[src/rtl/onesecond_mux_timer.sv]
// onesecond_mux_timer
//   Multi-digit seconds timer driving a multiplexed 7-segment display.
//   Everything runs on CLK1; there are no derived clocks. A prescaler emits a
//   one-cycle tick every TICKS cycles. Each tick steps a DIGITS-wide BCD (or hex)
//   up/down counter. The counter feeds a registered segment decoder and an anode
//   scanner.
//
// Ports
//   CLK1   in   system clock
//   arst   in   synchronous active-high reset (name kept for board compatibility)
//   run    in   1 = prescaler advances, 0 = pause
//   up     in   count direction, sampled only on the tick edge
//   clear  in   synchronous clear of prescaler and count (display scan keeps going)
//   seg    out  active-low segments, seg[0]=a .. seg[6]=g
//   dp     out  active-low decimal point, lit on digit 0 while paused
//   an     out  active-low one-hot anode select, an[0] = least significant digit
//   Led    out  current value of digit 0
//   tick   out  one-cycle pulse on each count step
//   wrap   out  one-cycle pulse on roll-over (up) or roll-under (down)
module onesecond_mux_timer #(
    parameter int CRYSTAL     = 50,
    parameter int NUM_SEC     = 1,
    parameter int TICKS       = CRYSTAL * 1_000_000 * NUM_SEC,
    parameter int DIGITS      = 4,
    parameter int HEX_MODE    = 0,
    parameter int REFRESH_DIV = 50_000
) (
    input  logic              CLK1,
    input  logic              arst,
    input  logic              run,
    input  logic              up,
    input  logic              clear,
    output logic [0:6]        seg,
    output logic              dp,
    output logic [DIGITS-1:0] an,
    output logic [3:0]        Led,
    output logic              tick,
    output logic              wrap
);

    localparam int PW = (TICKS > 1) ? $clog2(TICKS) : 1;
    localparam int RW = (REFRESH_DIV > 1) ? $clog2(REFRESH_DIV) : 1;
    localparam int SW = (DIGITS > 1) ? $clog2(DIGITS) : 1;
    localparam logic [3:0] MAX = (HEX_MODE != 0) ? 4'd15 : 4'd9;

    logic [PW-1:0]         pcnt_q;
    logic [DIGITS*4-1:0]   count_q, count_d;
    logic                  tick_q, wrap_q, wrap_d;
    logic                  carry;
    logic [3:0]            digit;
    logic [RW-1:0]         refCnt_q;
    logic [SW-1:0]         sel_q;
    logic [3:0]            scanDigit;
    logic [0:6]            seg_q;
    logic                  dp_q;
    logic [DIGITS-1:0]     an_q;

    // Active-low glyphs in a..g order. Letters only exist in hex mode; a
    // decimal-mode value above 9 cannot occur, but blanks rather than lies.
    function automatic logic [0:6] glyph(input logic [3:0] v);
        logic [0:6] g;
        case (v)
            4'h0:    g = 7'b0000001;
            4'h1:    g = 7'b1001111;
            4'h2:    g = 7'b0010010;
            4'h3:    g = 7'b0000110;
            4'h4:    g = 7'b1001100;
            4'h5:    g = 7'b0100100;
            4'h6:    g = 7'b0100000;
            4'h7:    g = 7'b0001111;
            4'h8:    g = 7'b0000000;
            4'h9:    g = 7'b0000100;
            4'hA:    g = 7'b0001000;
            4'hB:    g = 7'b1100000;
            4'hC:    g = 7'b0110001;
            4'hD:    g = 7'b1000010;
            4'hE:    g = 7'b0110000;
            default: g = 7'b0111000;
        endcase
        if (HEX_MODE == 0 && v > 4'd9) begin
            g = 7'b1111111;
        end
        return g;
    endfunction

    // Ripple carry/borrow through the digits. The carry left over after the
    // last digit means every digit rolled, which is exactly the wrap condition.
    always_comb begin
        count_d = count_q;
        carry   = 1'b1;
        digit   = 4'd0;
        for (int i = 0; i < DIGITS; i++) begin
            digit = count_q[i*4 +: 4];
            if (carry) begin
                if (up) begin
                    if (digit == MAX) begin
                        count_d[i*4 +: 4] = 4'd0;
                    end else begin
                        count_d[i*4 +: 4] = digit + 4'd1;
                        carry = 1'b0;
                    end
                end else begin
                    if (digit == 4'd0) begin
                        count_d[i*4 +: 4] = MAX;
                    end else begin
                        count_d[i*4 +: 4] = digit - 4'd1;
                        carry = 1'b0;
                    end
                end
            end
        end
        wrap_d = carry;
    end

    // Prescaler and counter. Pausing freezes pcnt so a resumed interval only
    // runs for its remaining cycles.
    always_ff @(posedge CLK1) begin
        if (arst || clear) begin
            pcnt_q  <= '0;
            count_q <= '0;
            tick_q  <= 1'b0;
            wrap_q  <= 1'b0;
        end else if (run && pcnt_q == PW'(TICKS - 1)) begin
            pcnt_q  <= '0;
            count_q <= count_d;
            tick_q  <= 1'b1;
            wrap_q  <= wrap_d;
        end else begin
            tick_q <= 1'b0;
            wrap_q <= 1'b0;
            if (run) begin
                pcnt_q <= pcnt_q + PW'(1);
            end
        end
    end

    always_comb begin
        scanDigit = 4'd0;
        for (int i = 0; i < DIGITS; i++) begin
            if (sel_q == SW'(i)) begin
                scanDigit = count_q[i*4 +: 4];
            end
        end
    end

    // Display scan. an, seg and dp are all registered from the same sel_q so
    // the anode and glyph always change on the same edge.
    always_ff @(posedge CLK1) begin
        if (arst) begin
            refCnt_q <= '0;
            sel_q    <= '0;
            an_q     <= ~DIGITS'(1);
            seg_q    <= 7'b0000001;
            dp_q     <= 1'b1;
        end else begin
            if (refCnt_q == RW'(REFRESH_DIV - 1)) begin
                refCnt_q <= '0;
                sel_q    <= (sel_q == SW'(DIGITS - 1)) ? '0 : sel_q + SW'(1);
            end else begin
                refCnt_q <= refCnt_q + RW'(1);
            end
            an_q  <= ~(DIGITS'(1) << sel_q);
            seg_q <= glyph(scanDigit);
            dp_q  <= !(sel_q == '0 && !run);
        end
    end

    assign seg  = seg_q;
    assign dp   = dp_q;
    assign an   = an_q;
    assign Led  = count_q[3:0];
    assign tick = tick_q;
    assign wrap = wrap_q;

endmodule

[config.mk]
export PLATFORM = ihp-sg13g2
export DESIGN_NAME = onesecond_mux_timer
export DESIGN_NICKNAME = d
export VERILOG_FILES = /design/src/rtl/onesecond_mux_timer.sv
export SDC_FILE = /design/constraint.sdc
export NUM_CORES = 1
export LEC_CHECK = 0
export BUFFER_PORTS_ARGS = -buffer_cell sg13g2_buf_4
export CAP_MARGIN = 30
export CORE_MARGIN = 30
export CORE_UTILIZATION = 45
export CTS_CLUSTER_DIAMETER = 200
export CTS_CLUSTER_SIZE = 6
export DETAILED_ROUTE_END_ITERATION = 7
export GPL_TIMING_DRIVEN = 0
export PLACE_DENSITY = 0.6
export SYNTH_ARGS = -nofsm -noshare
export SYNTH_HDL_FRONTEND = slang
export SYNTH_SLANG_ARGS = --single-unit
[constraint.sdc]
create_clock -name CLK1 -period 1.45 [get_ports CLK1]
set_input_delay 0.0725 -clock CLK1 [delete_from_list [all_inputs] [get_ports CLK1]]
set_output_delay 0.0725 -clock CLK1 [all_outputs]
set_load 0.01 [all_outputs]
==> metrics, run 1 <==
Min Clock Period, post-route 1.389 ns; FF+latch count, synth 74; CTS Buffer Depth 2; kind of cell adding the most delay to the critical path simple AND/OR/NAND/NOR gates; status finished, violations left; NetSw 659.5 uW; Hold Vio Cnt, Final 0; tap cells 0; DR vias/cell around 5.6; Gate Count Post-Synth 487; vias in the first global route 3532; failing checks fanout limit; Vias 3559; nets between 600 and 700; Combinational Power Share 2.8%; CP Class reg -> reg; Design Area, Final 0.009382 sq mm; Pre-Repair DR Iteration Count 4; top post-synthesis cells by count dfrbpq_1, nor2_1, nand2_1, buf_1, a21oi_1; Post-synth top flop dfrbpq_1; Worst Path Arrival 1.60 ns; clk_skew between 0.003 and 0.004 ns; fin crit share 95.80%; H-tree Lvls 4; Netlist Area Pre-Place approximately 0.0078 sq mm; core area about 0.017 sq mm; max capacitance violation total 0; row count 34; Post-Syn Area per Cell 15.92 sq um; sequential area share after synthesis 46.75%; most frequent cell after synthesis dfrbpq_1; worst-skew pair later-pin latency about 0.33 ns; worst-margin pin slew ~0.34 ns; RSZ-0062 raised after global routing true; pin count of the biggest net entering global routing 17; CP max-delay cell or4_1; Routed WL 13.35 mm; Max stage delay on crit path 0.24 ns; max_slew headroom between 80% and 90%; fin. max-slew vios 0; peak supply drop ~17 mV; Seq pwr share 64.2%; initial drt markers 157; Antenna Cells 0; max-fanout violation count 1; antenna violations before repair 0; GRT Residual Overflow 0; die area 0.03659 sq mm; Hold Slack 0.04534 ns; Post-Place Cells 603; Post-DP Area 0.008742 sq mm; Routed wire per std cell about 21 microns; Hold/Removal Path Class in -> reg; first-pass GRT wire length around 22 mm; cell taking the most area after synthesis dfrbpq_1; CTS tree built; Sw Ratio between 15 and 20%; static leakage 506.0 nW; Distinct cells, synth 31; DIE WIDTH about 190 microns; Clk Tree Root Cell buf_4; Initial Utilization 46.22%; final setup fails 0; clock transition at the registers of the reported paths ~0.030 ns; Layout Cells excl Fill 640; Syn-to-layout area delta 20.99%; startpoint class of the critical path register; layout cell share with drive strength beyond 1 between 10% and 20%; FMAX 0.7199 GHz; Worst Path Required 1.66 ns; clock power share 33.0%; YS warnings 1; worst-path cell chain or4_1 -> nor4_2 -> buf_2 -> nand4_1 -> buf_4 -> nor2_2 -> mux2_1; Bufs and invs on worst path 2; TritonCTS Buffers 17; Tot GR Track Use 5.095%; setup_tns 0 ns; Routed Antenna Nets 0; clock sink total 74; DRC viols 0; GP Congestion 0.5158; P_int about 3.6 mW; Buffers on Ports 20; top cells by area, synth dfrbpq_1, nor2_1, xor2_1; area fraction of the dominant cell type after synthesis 46.75%; Die Span Y between 150 and 200 microns; Crit. End Element register; crit path max fanout 5; Post-DP HPWL around 10 mm; Ports 23; Power Density 458.0 mW/mm^2
==> sequential cells by signal, indices dropped and copies added, names as in the netlist <==
name	flops
an	4
count_q	16
dp	1
pcnt_q	26
refCnt_q	16
seg	7
sel_q	2
tick	1
wrap	1
==> what timing repair did <==
| item | CTS | global route |
|---|---|---|
| setup buffers | 4 | 10 |
| gates cloned | 0 | 0 |
| pin swaps | 3 | 10 |
| hold endpoints to repair | 5 | 0 |
| resized for setup | 6 | 18 |
| hold buffers | 2 | 0 |
| setup endpoints to repair | 26 | 40 |
==> worst paths after layout <==
kind,from,to,slack [ns],cells after the start
max,pcnt_q[9],count_q[14],0.06,7
min,clear,pcnt_q[12],0.05,4
max reg2reg,pcnt_q[9],count_q[14],0.06,7
min reg2reg,refCnt_q[0],refCnt_q[0],0.32,1
==> metrics by stage <==
| step | worst slack, ns | total power [mW] | utilization, % |
|---|---|---|---|
| finish | 0.06095 | 4.297 | 55.91 |
| floorplan | 0.2012 | 2.863 | - |
| CTS | 0.01536 | 4.331 | 55.17 |
| global placement | -0.07650 | 2.889 | 51.10 |
| global route | -0.008795 | 4.425 | 55.91 |
| detailed placement | -0.2897 | 2.897 | 52.10 |
==> worst register-to-register path: stages, from the launching register on <==
cell      delay (ns)
dfrbpq_2        0.21
or4_1           0.24
nor4_2          0.18
buf_2           0.13
nand4_1         0.13
buf_4           0.12
nor2_2          0.10
mux2_1          0.18
==> metal layers <==
metal,share of wire [%],GRT usage (%),wire length (microns),up-vias
Metal3,45,8.251,6007,45
Metal5,0,0,0,-
Metal4,1.4,0,186,0
Metal1,-,-,-,1941
Metal2,54,12.56,7156,1573
==> cell usage in the layout, fill, tap and decap left out, types with 12 or more instances in the layout <==
cell type,instances
tiehi,74
dfrbpq_1,70
nor2_1,67
buf_1,60
nand2_1,36
a21oi_1,30
buf_4,27
xor2_1,26
o21ai_1,23
inv_1,22
nand3_1,20
xnor2_1,19
buf_8,17
nand2b_1,15
and2_1,13
nand4_1,13
buf_2,12
==> kinds of logic (layout without fill, tap and decap cells) <==
kind of cell | count (synthesis) | after routing | share of synthesized area (%)
AO/OA/AOI/OAI | 67 | 67 | 8.514
other | 1 | 74 | 0.09359
AND/OR/NAND/NOR | 228 | 228 | 26.88
flip-flops | 74 | 74 | 46.75
XOR/XNOR | 45 | 45 | 8.423
buffers and inverters | 60 | 140 | 5.498
multiplexers | 12 | 12 | 3.837
==> power by group through the flow <==
stage / logic, mW / clock network, mW / registers, mW
6_report: 0.119 / 1.42 / 2.76
5_1_grt: 0.134 / 1.53 / 2.76
4_1_cts: 0.114 / 1.46 / 2.76
3_5_place_dp: 0.109 / 0 / 2.79
3_3_place_gp: 0.101 / 0 / 2.79
2_1_floorplan: 0.0763 / 0 / 2.79
==> cell type report <==
class                      instances  area, sq um
tie                               74        537.1
buffer                            42        350.2
sequential                        74         3632
fill                             925         7397
inverter                          16        87.09
timing repair buffer              59        627.8
multi-input combinational        352         3723
clock buffer                      17        391.9
clock inverter                     6        32.66
Power figures use the tool's default switching activity.
==> inputs of run 2 (changes only) <==
Settings changed: BUFFER_PORTS_ARGS -buffer_cell sg13g2_buf_4 to not set, DONT_BUFFER_PORTS set to 1, PLACE_DENSITY 0.6 to 0.59.
==> metrics, run 2 (same netlist as run 1, synthesis figures left out) <==
status finished, violations left; failing checks fanout limit; peak supply drop 8.953 mV (-47%); most frequent cells in the layout tiehi, dfrbpq_1, nor2_1; max_slew headroom 87.14% (+0.77 points); RSZ-0062 raised after global routing true; clock transition at the registers of the reported paths 0.03 ns (about the same); Largest register FFs 26 (unchanged); tap cells 0 (unchanged); Routed Antenna Nets 0 (unchanged); setup_tns 0 ns (unchanged); Crit. End Element register; cells on worst reg2reg path 8 (+1); Fillers 941 (+1.7%); Ports 23 (unchanged); Layout Cells excl Fill 623 (-2.7%); setup ws final 0.06398 ns (+0.003022 ns); CTS tree built; pin count of the biggest net entering global routing 17 (unchanged); utilization after layout 54.39% (-1.5 points); Hold Crit Depth 5 (+1); Hold EP wrap; Hold Slack 0.1128 ns (+0.06749 ns); Seq pwr share 64.2% (about the same); largest registers pcnt_q x26, count_q x16, refCnt_q x16; GP Congestion 0.5050 (-2.1%); P_int 3.636 mW (about the same); Routed wire per std cell 21.29 microns (+2.1%); Antenna Cells 0 (unchanged); Tot GR Track Use 5.108% (+0.013 points); startpoint class of the critical path register; row count 34 (unchanged); H-tree Lvls 4 (unchanged); die area 0.03659 sq mm (unchanged); Post-Place Cells 583 (-3.3%); r2r endpoint count_q[12]; DR vias/cell 5.570 (+0.16%); first-pass GRT wire length 21.44 mm (-1.0%); antenna violations before repair 0 (unchanged); FMAX 0.7215 GHz (+0.22%); Worst Path Arrival 1.60 ns (about the same); worst-margin pin slew 0.3225 ns (-0.01929 ns); clock power share 33.1% (about the same); Min Clock Period, post-route 1.386 ns (-0.003022 ns); DIE WIDTH 191.3 microns (unchanged); final setup fails 0 (unchanged); Routed WL 13.26 mm (-0.66%); static leakage 517.2 nW (+2.2%); Post-DP HPWL 9.827 mm (-2.6%); Worst Path Required 1.67 ns (about the same); fin. max-slew vios 0 (unchanged); commonest non-fill, non-tap cell in the layout tiehi; Sw Ratio 15.39% (+0.041 points); Post-DP Area 0.008451 sq mm (-3.3%); Buffers on Ports 0 (-100%); max capacitance violation total 0 (unchanged); Clk Tree Root Cell buf_4; worst-skew pair later-pin latency 0.34 ns (about the same); initial drt markers 146 (-7.0%); clk_skew 0.007486 ns (+0.003697 ns); Hold Crit Start up; Die Span Y 191.3 microns (unchanged); TritonCTS Buffers 17 (unchanged); Hold Vio Cnt, Final 0 (unchanged); worst slack at placement -0.3048 ns (-0.01510 ns); Reg with most FFs pcnt_q; CP max-delay cell dfrbpq_1; fin crit share 95.59% (-0.21 points); Pre-Repair DR Iteration Count 4 (unchanged); Combinational Power Share 2.7% (about the same); worst-path cell chain nand4_1 -> buf_4 -> nor4_2 -> buf_1 -> nand4_1 -> buf_4 -> nor2_2 -> mux2_1; crit path max fanout 7 (+2); worst r2r src pcnt_q[2]; R2R Setup Slk 0.06 ns (about the same); Max stage delay on crit path 0.21 ns (-0.03 ns); Hold/Removal Path Class in -> reg; layout cell share with drive strength beyond 1 7.865% (-2.9 points); Initial Utilization 46.22% (unchanged); nets 624 (-2.7%); Overall Power 4.297 mW (about the same); NetSw 661.3 uW (+0.27%); max-fanout violation count 1 (unchanged); vias in the first global route 3444 (-2.5%); GRT Residual Overflow 0 (unchanged); CTS Buffer Depth 2 (unchanged); Power Density 470.9 mW/mm^2 (+2.8%); Design Area, Final 0.009126 sq mm (-2.7%); Syn-to-layout area delta 17.69%; DRC viols 0 (unchanged); clock sink total 74 (unchanged); Vias 3470 (-2.5%); core area 0.01678 sq mm (unchanged); CP Class reg -> reg
[run 2: cell count changes in the layout (fill, tap and decap cells not counted), sizes merged]
| cell | delta |
|---|---|
| dlygate4sd3 | +1 |
| buf | -18 |
[run 2: layer usage]
| layer | vias up | routed length [microns] | track usage (%) | part of all wire, % |
|---|---|---|---|---|
| Metal3 | 45 | 5665 | 7.825 | 43 |
| Metal2 | 1517 | 7390 | 13.17 | 56 |
| Metal4 | 0 | 205 | 0 | 1.5 |
| Metal1 | 1908 | - | - | - |
| Metal5 | - | 0 | 0 | 0 |
[run 2: what timing repair did]
action	in CTS	in global routing
gates cloned	0	0
endpoints found under the hold margin	11	0
hold buffers	3	0
pin swaps	2	8
setup buffers	6	9
endpoints found under the setup margin	33	42
resized for setup	8	16
[run 2: cell type report]
class                      instances  area [sq um]  area share [%]
clock buffer                      17         391.9           4.294
inverter                          16         87.09          0.9543
multi-input combinational        352          3729           40.85
buffer                            43         352.0           3.857
clock inverter                     6         32.66          0.3579
tie                               74         537.1           5.885
timing repair buffer              41         361.1           3.956
sequential                        74          3636           39.84
[run 2: how the worst max path moves through the flow]
| stage | slack (ns) | cells past startpoint | startpoint | end |
|---|---|---|---|---|
| global route | -0.02 | 8 | pcnt_q[12] | count_q[12] |
| global placement | -0.08 | 6 | pcnt_q[1] | count_q[12] |
| finish | 0.06 | 8 | pcnt_q[2] | count_q[12] |
| CTS | 0.01 | 8 | pcnt_q[12] | pcnt_q[25] |
| floorplan | 0.20 | 6 | pcnt_q[1] | count_q[12] |
| detailed placement | -0.30 | 9 | pcnt_q[5] | pcnt_q[22] |
[run 2: worst max-delay path, delay by kind of cell (launching register included)]
| kind | cells | cell delay (ns) |
|---|---|---|
| multiplexers | 1 | 0.18 |
| buffers and inverters | 3 | 0.37 |
| flip-flops | 1 | 0.21 |
| AND/OR/NAND/NOR | 4 | 0.51 |
[run 2: power by group through the flow]
| stage | registers, mW | logic (mW) | clock network (mW) |
|---|---|---|---|
| global route | 2.76 | 0.132 | 1.54 |
| detailed placement | 2.79 | 0.103 | 0 |
| global placement | 2.79 | 0.0948 | 0 |
| finish | 2.76 | 0.115 | 1.42 |
| CTS | 2.76 | 0.112 | 1.46 |
| floorplan | 2.79 | 0.0763 | 0 |
==> inputs of run 3 (changes only) <==
Clock period 1.45 ns to 1.5 ns, I/O delays scaled along.
==> metrics, run 3 (same netlist as run 1, synthesis figures left out) <==
status finished, violations left; failing checks fanout limit; DR vias/cell 5.603 (+0.59%); tap cells 0 (unchanged); Metal4 Use GR 0% (unchanged); Min Clock Period, post-route 1.434 ns (+0.04791 ns); largest registers pcnt_q x26, count_q x16, refCnt_q x16; fin. max-slew vios 0 (unchanged); Vias 3457 (-0.37%); H-tree Lvls 4 (unchanged); Routed WL 13.32 mm (+0.45%); clock transition at the registers of the reported paths 0.03 ns (about the same); Reg with most FFs pcnt_q; crit path max fanout 7 (unchanged); commonest non-fill, non-tap cell in the layout tiehi; pin count of the biggest net entering global routing 17 (unchanged); Initial Utilization 46.22% (unchanged); peak supply drop 13.90 mV (+55%); R2R Setup Slk 0.07 ns (about the same); worst-margin pin slew 0.3365 ns (+0.01396 ns); clk_skew 0.007596 ns (+0.0001108 ns); nets 618 (-0.96%); DIE WIDTH 191.3 microns (unchanged); Crit. End Element register; final setup fails 0 (unchanged); layout cell share with drive strength beyond 1 7.131% (-0.73 points); setup ws final 0.06607 ns (+0.002090 ns); Pre-Repair DR Iteration Count 4 (unchanged); CTS Buffer Depth 2 (unchanged); Most Crowded Layer GR Metal2; core area 0.01678 sq mm (unchanged); TritonCTS Buffers 17 (unchanged); Metal2 usage 13.17% (unchanged); Post-DP Area 0.008451 sq mm (unchanged); startpoint class of the critical path register; Hold Vio Cnt, Final 0 (unchanged); Routed Antenna Nets 0 (unchanged); Overall Power 4.156 mW (-3.3%); Buffers on Ports 0 (unchanged); worst-skew pair later-pin latency 0.34 ns (about the same); initial drt markers 132 (-9.6%); Power Density 459.2 mW/mm^2 (-2.5%); fin crit share 95.60% (about the same); CTS tree built; max capacitance violation total 0 (unchanged); static leakage 519.5 nW (+0.44%); Tot GR Track Use 5.108% (unchanged); max-fanout violation count 1 (unchanged); multi-input combinational cell area 0.003718 sq mm (-0.29%); row count 34 (unchanged); Design Area, Final 0.009050 sq mm (-0.83%); Worst Path Arrival 1.62 ns (+0.02 ns); DRC viols 0 (unchanged); Clk Tree Root Cell buf_4; GP Congestion 0.5050 (unchanged); die area 0.03659 sq mm (unchanged); Hold/Removal Path Class in -> reg; antenna violations before repair 0 (unchanged); Fillers 951 (+1.1%); Ports 23 (unchanged); register area 0.003631 sq mm (-0.15%); Largest register FFs 26 (unchanged); most frequent cells in the layout tiehi, dfrbpq_1, nor2_1; first-pass GRT wire length 21.42 mm (about the same); GRT Residual Overflow 0 (unchanged); Worst Path Required 1.69 ns (+0.02 ns); Syn-to-layout area delta 16.71%; CP Class reg -> reg; Routed wire per std cell 21.59 microns (+1.4%); vias in the first global route 3441 (-0.087%); worst slack at placement -0.2548 ns (+0.05000 ns); Die Span Y 191.3 microns (unchanged); GR Util Metal3 7.825% (unchanged); max_slew headroom 86.58% (-0.56 points); Antenna Cells 0 (unchanged); clock sink total 74 (unchanged); FMAX 0.6974 GHz (-3.3%); Post-DP HPWL 9.827 mm (unchanged)
==> run 3: stage by stage <==
stage / setup TNS (ns) / hold WS, ns / std cells / utilization, %
global placement: -0.06648 / 0.2002 / 560 / 49.37
global route: -0.08396 / 0.1218 / 617 / 53.94
floorplan: 0 / 0.1893 / 560 / -
finish: 0 / 0.1145 / 617 / 53.94
detailed placement: -2.153 / 0.2082 / 583 / 50.37
CTS: 0 / 0.09762 / 614 / 53.58
==> run 3: power breakdown <==
group | internal, mW | switching [mW] | total [mW]
logic | 0.0366 | 0.0742 | 0.111
registers | 2.66 | 0.00672 | 2.67
clock network | 0.815 | 0.562 | 1.38
total | 3.51 | 0.643 | 4.16
==> run 3: final timing paths <==
kind | start | end | depth (start not counted)
worst min-delay path | up | wrap | 5
worst max register to register | pcnt_q[1] | count_q[9] | 8
worst min register to register | refCnt_q[0] | refCnt_q[0] | 1
worst max-delay path | pcnt_q[1] | count_q[9] | 8
==> run 3: per-layer routing <==
metal   vias to the layer above  wire length [microns]
Metal2                     1527                   7510
Metal4                        0                    147
Metal1                     1898                      -
Metal5                        -                      0
Metal3                       32                   5663
==> run 3: timing repair <==
action,in CTS,in global routing
endpoints found under the hold margin,11,0
hold buffers,3,0
setup buffers,5,4
pin swaps,2,7
endpoints found under the setup margin,20,36
cloned,0,0
gates resized for setup,5,12
==> run 3: layout make-up <==
type | count | share of cell area [%]
buffer | 43 | 3.769
clock buffer | 17 | 4.330
clock inverter | 6 | 0.3609
inverter | 16 | 0.9623
multi-input combinational | 352 | 41.08
sequential | 74 | 40.12
tie | 74 | 5.934
timing repair buffer | 35 | 3.448
==> run 3: worst max-delay path: stages (launching register included) <==
cell	delay, ns
dfrbpq_1	0.22
nand4_1	0.13
buf_4	0.13
nor4_2	0.18
buf_1	0.13
and3_1	0.14
buf_4	0.12
nand3_1	0.08
a221oi_1	0.16
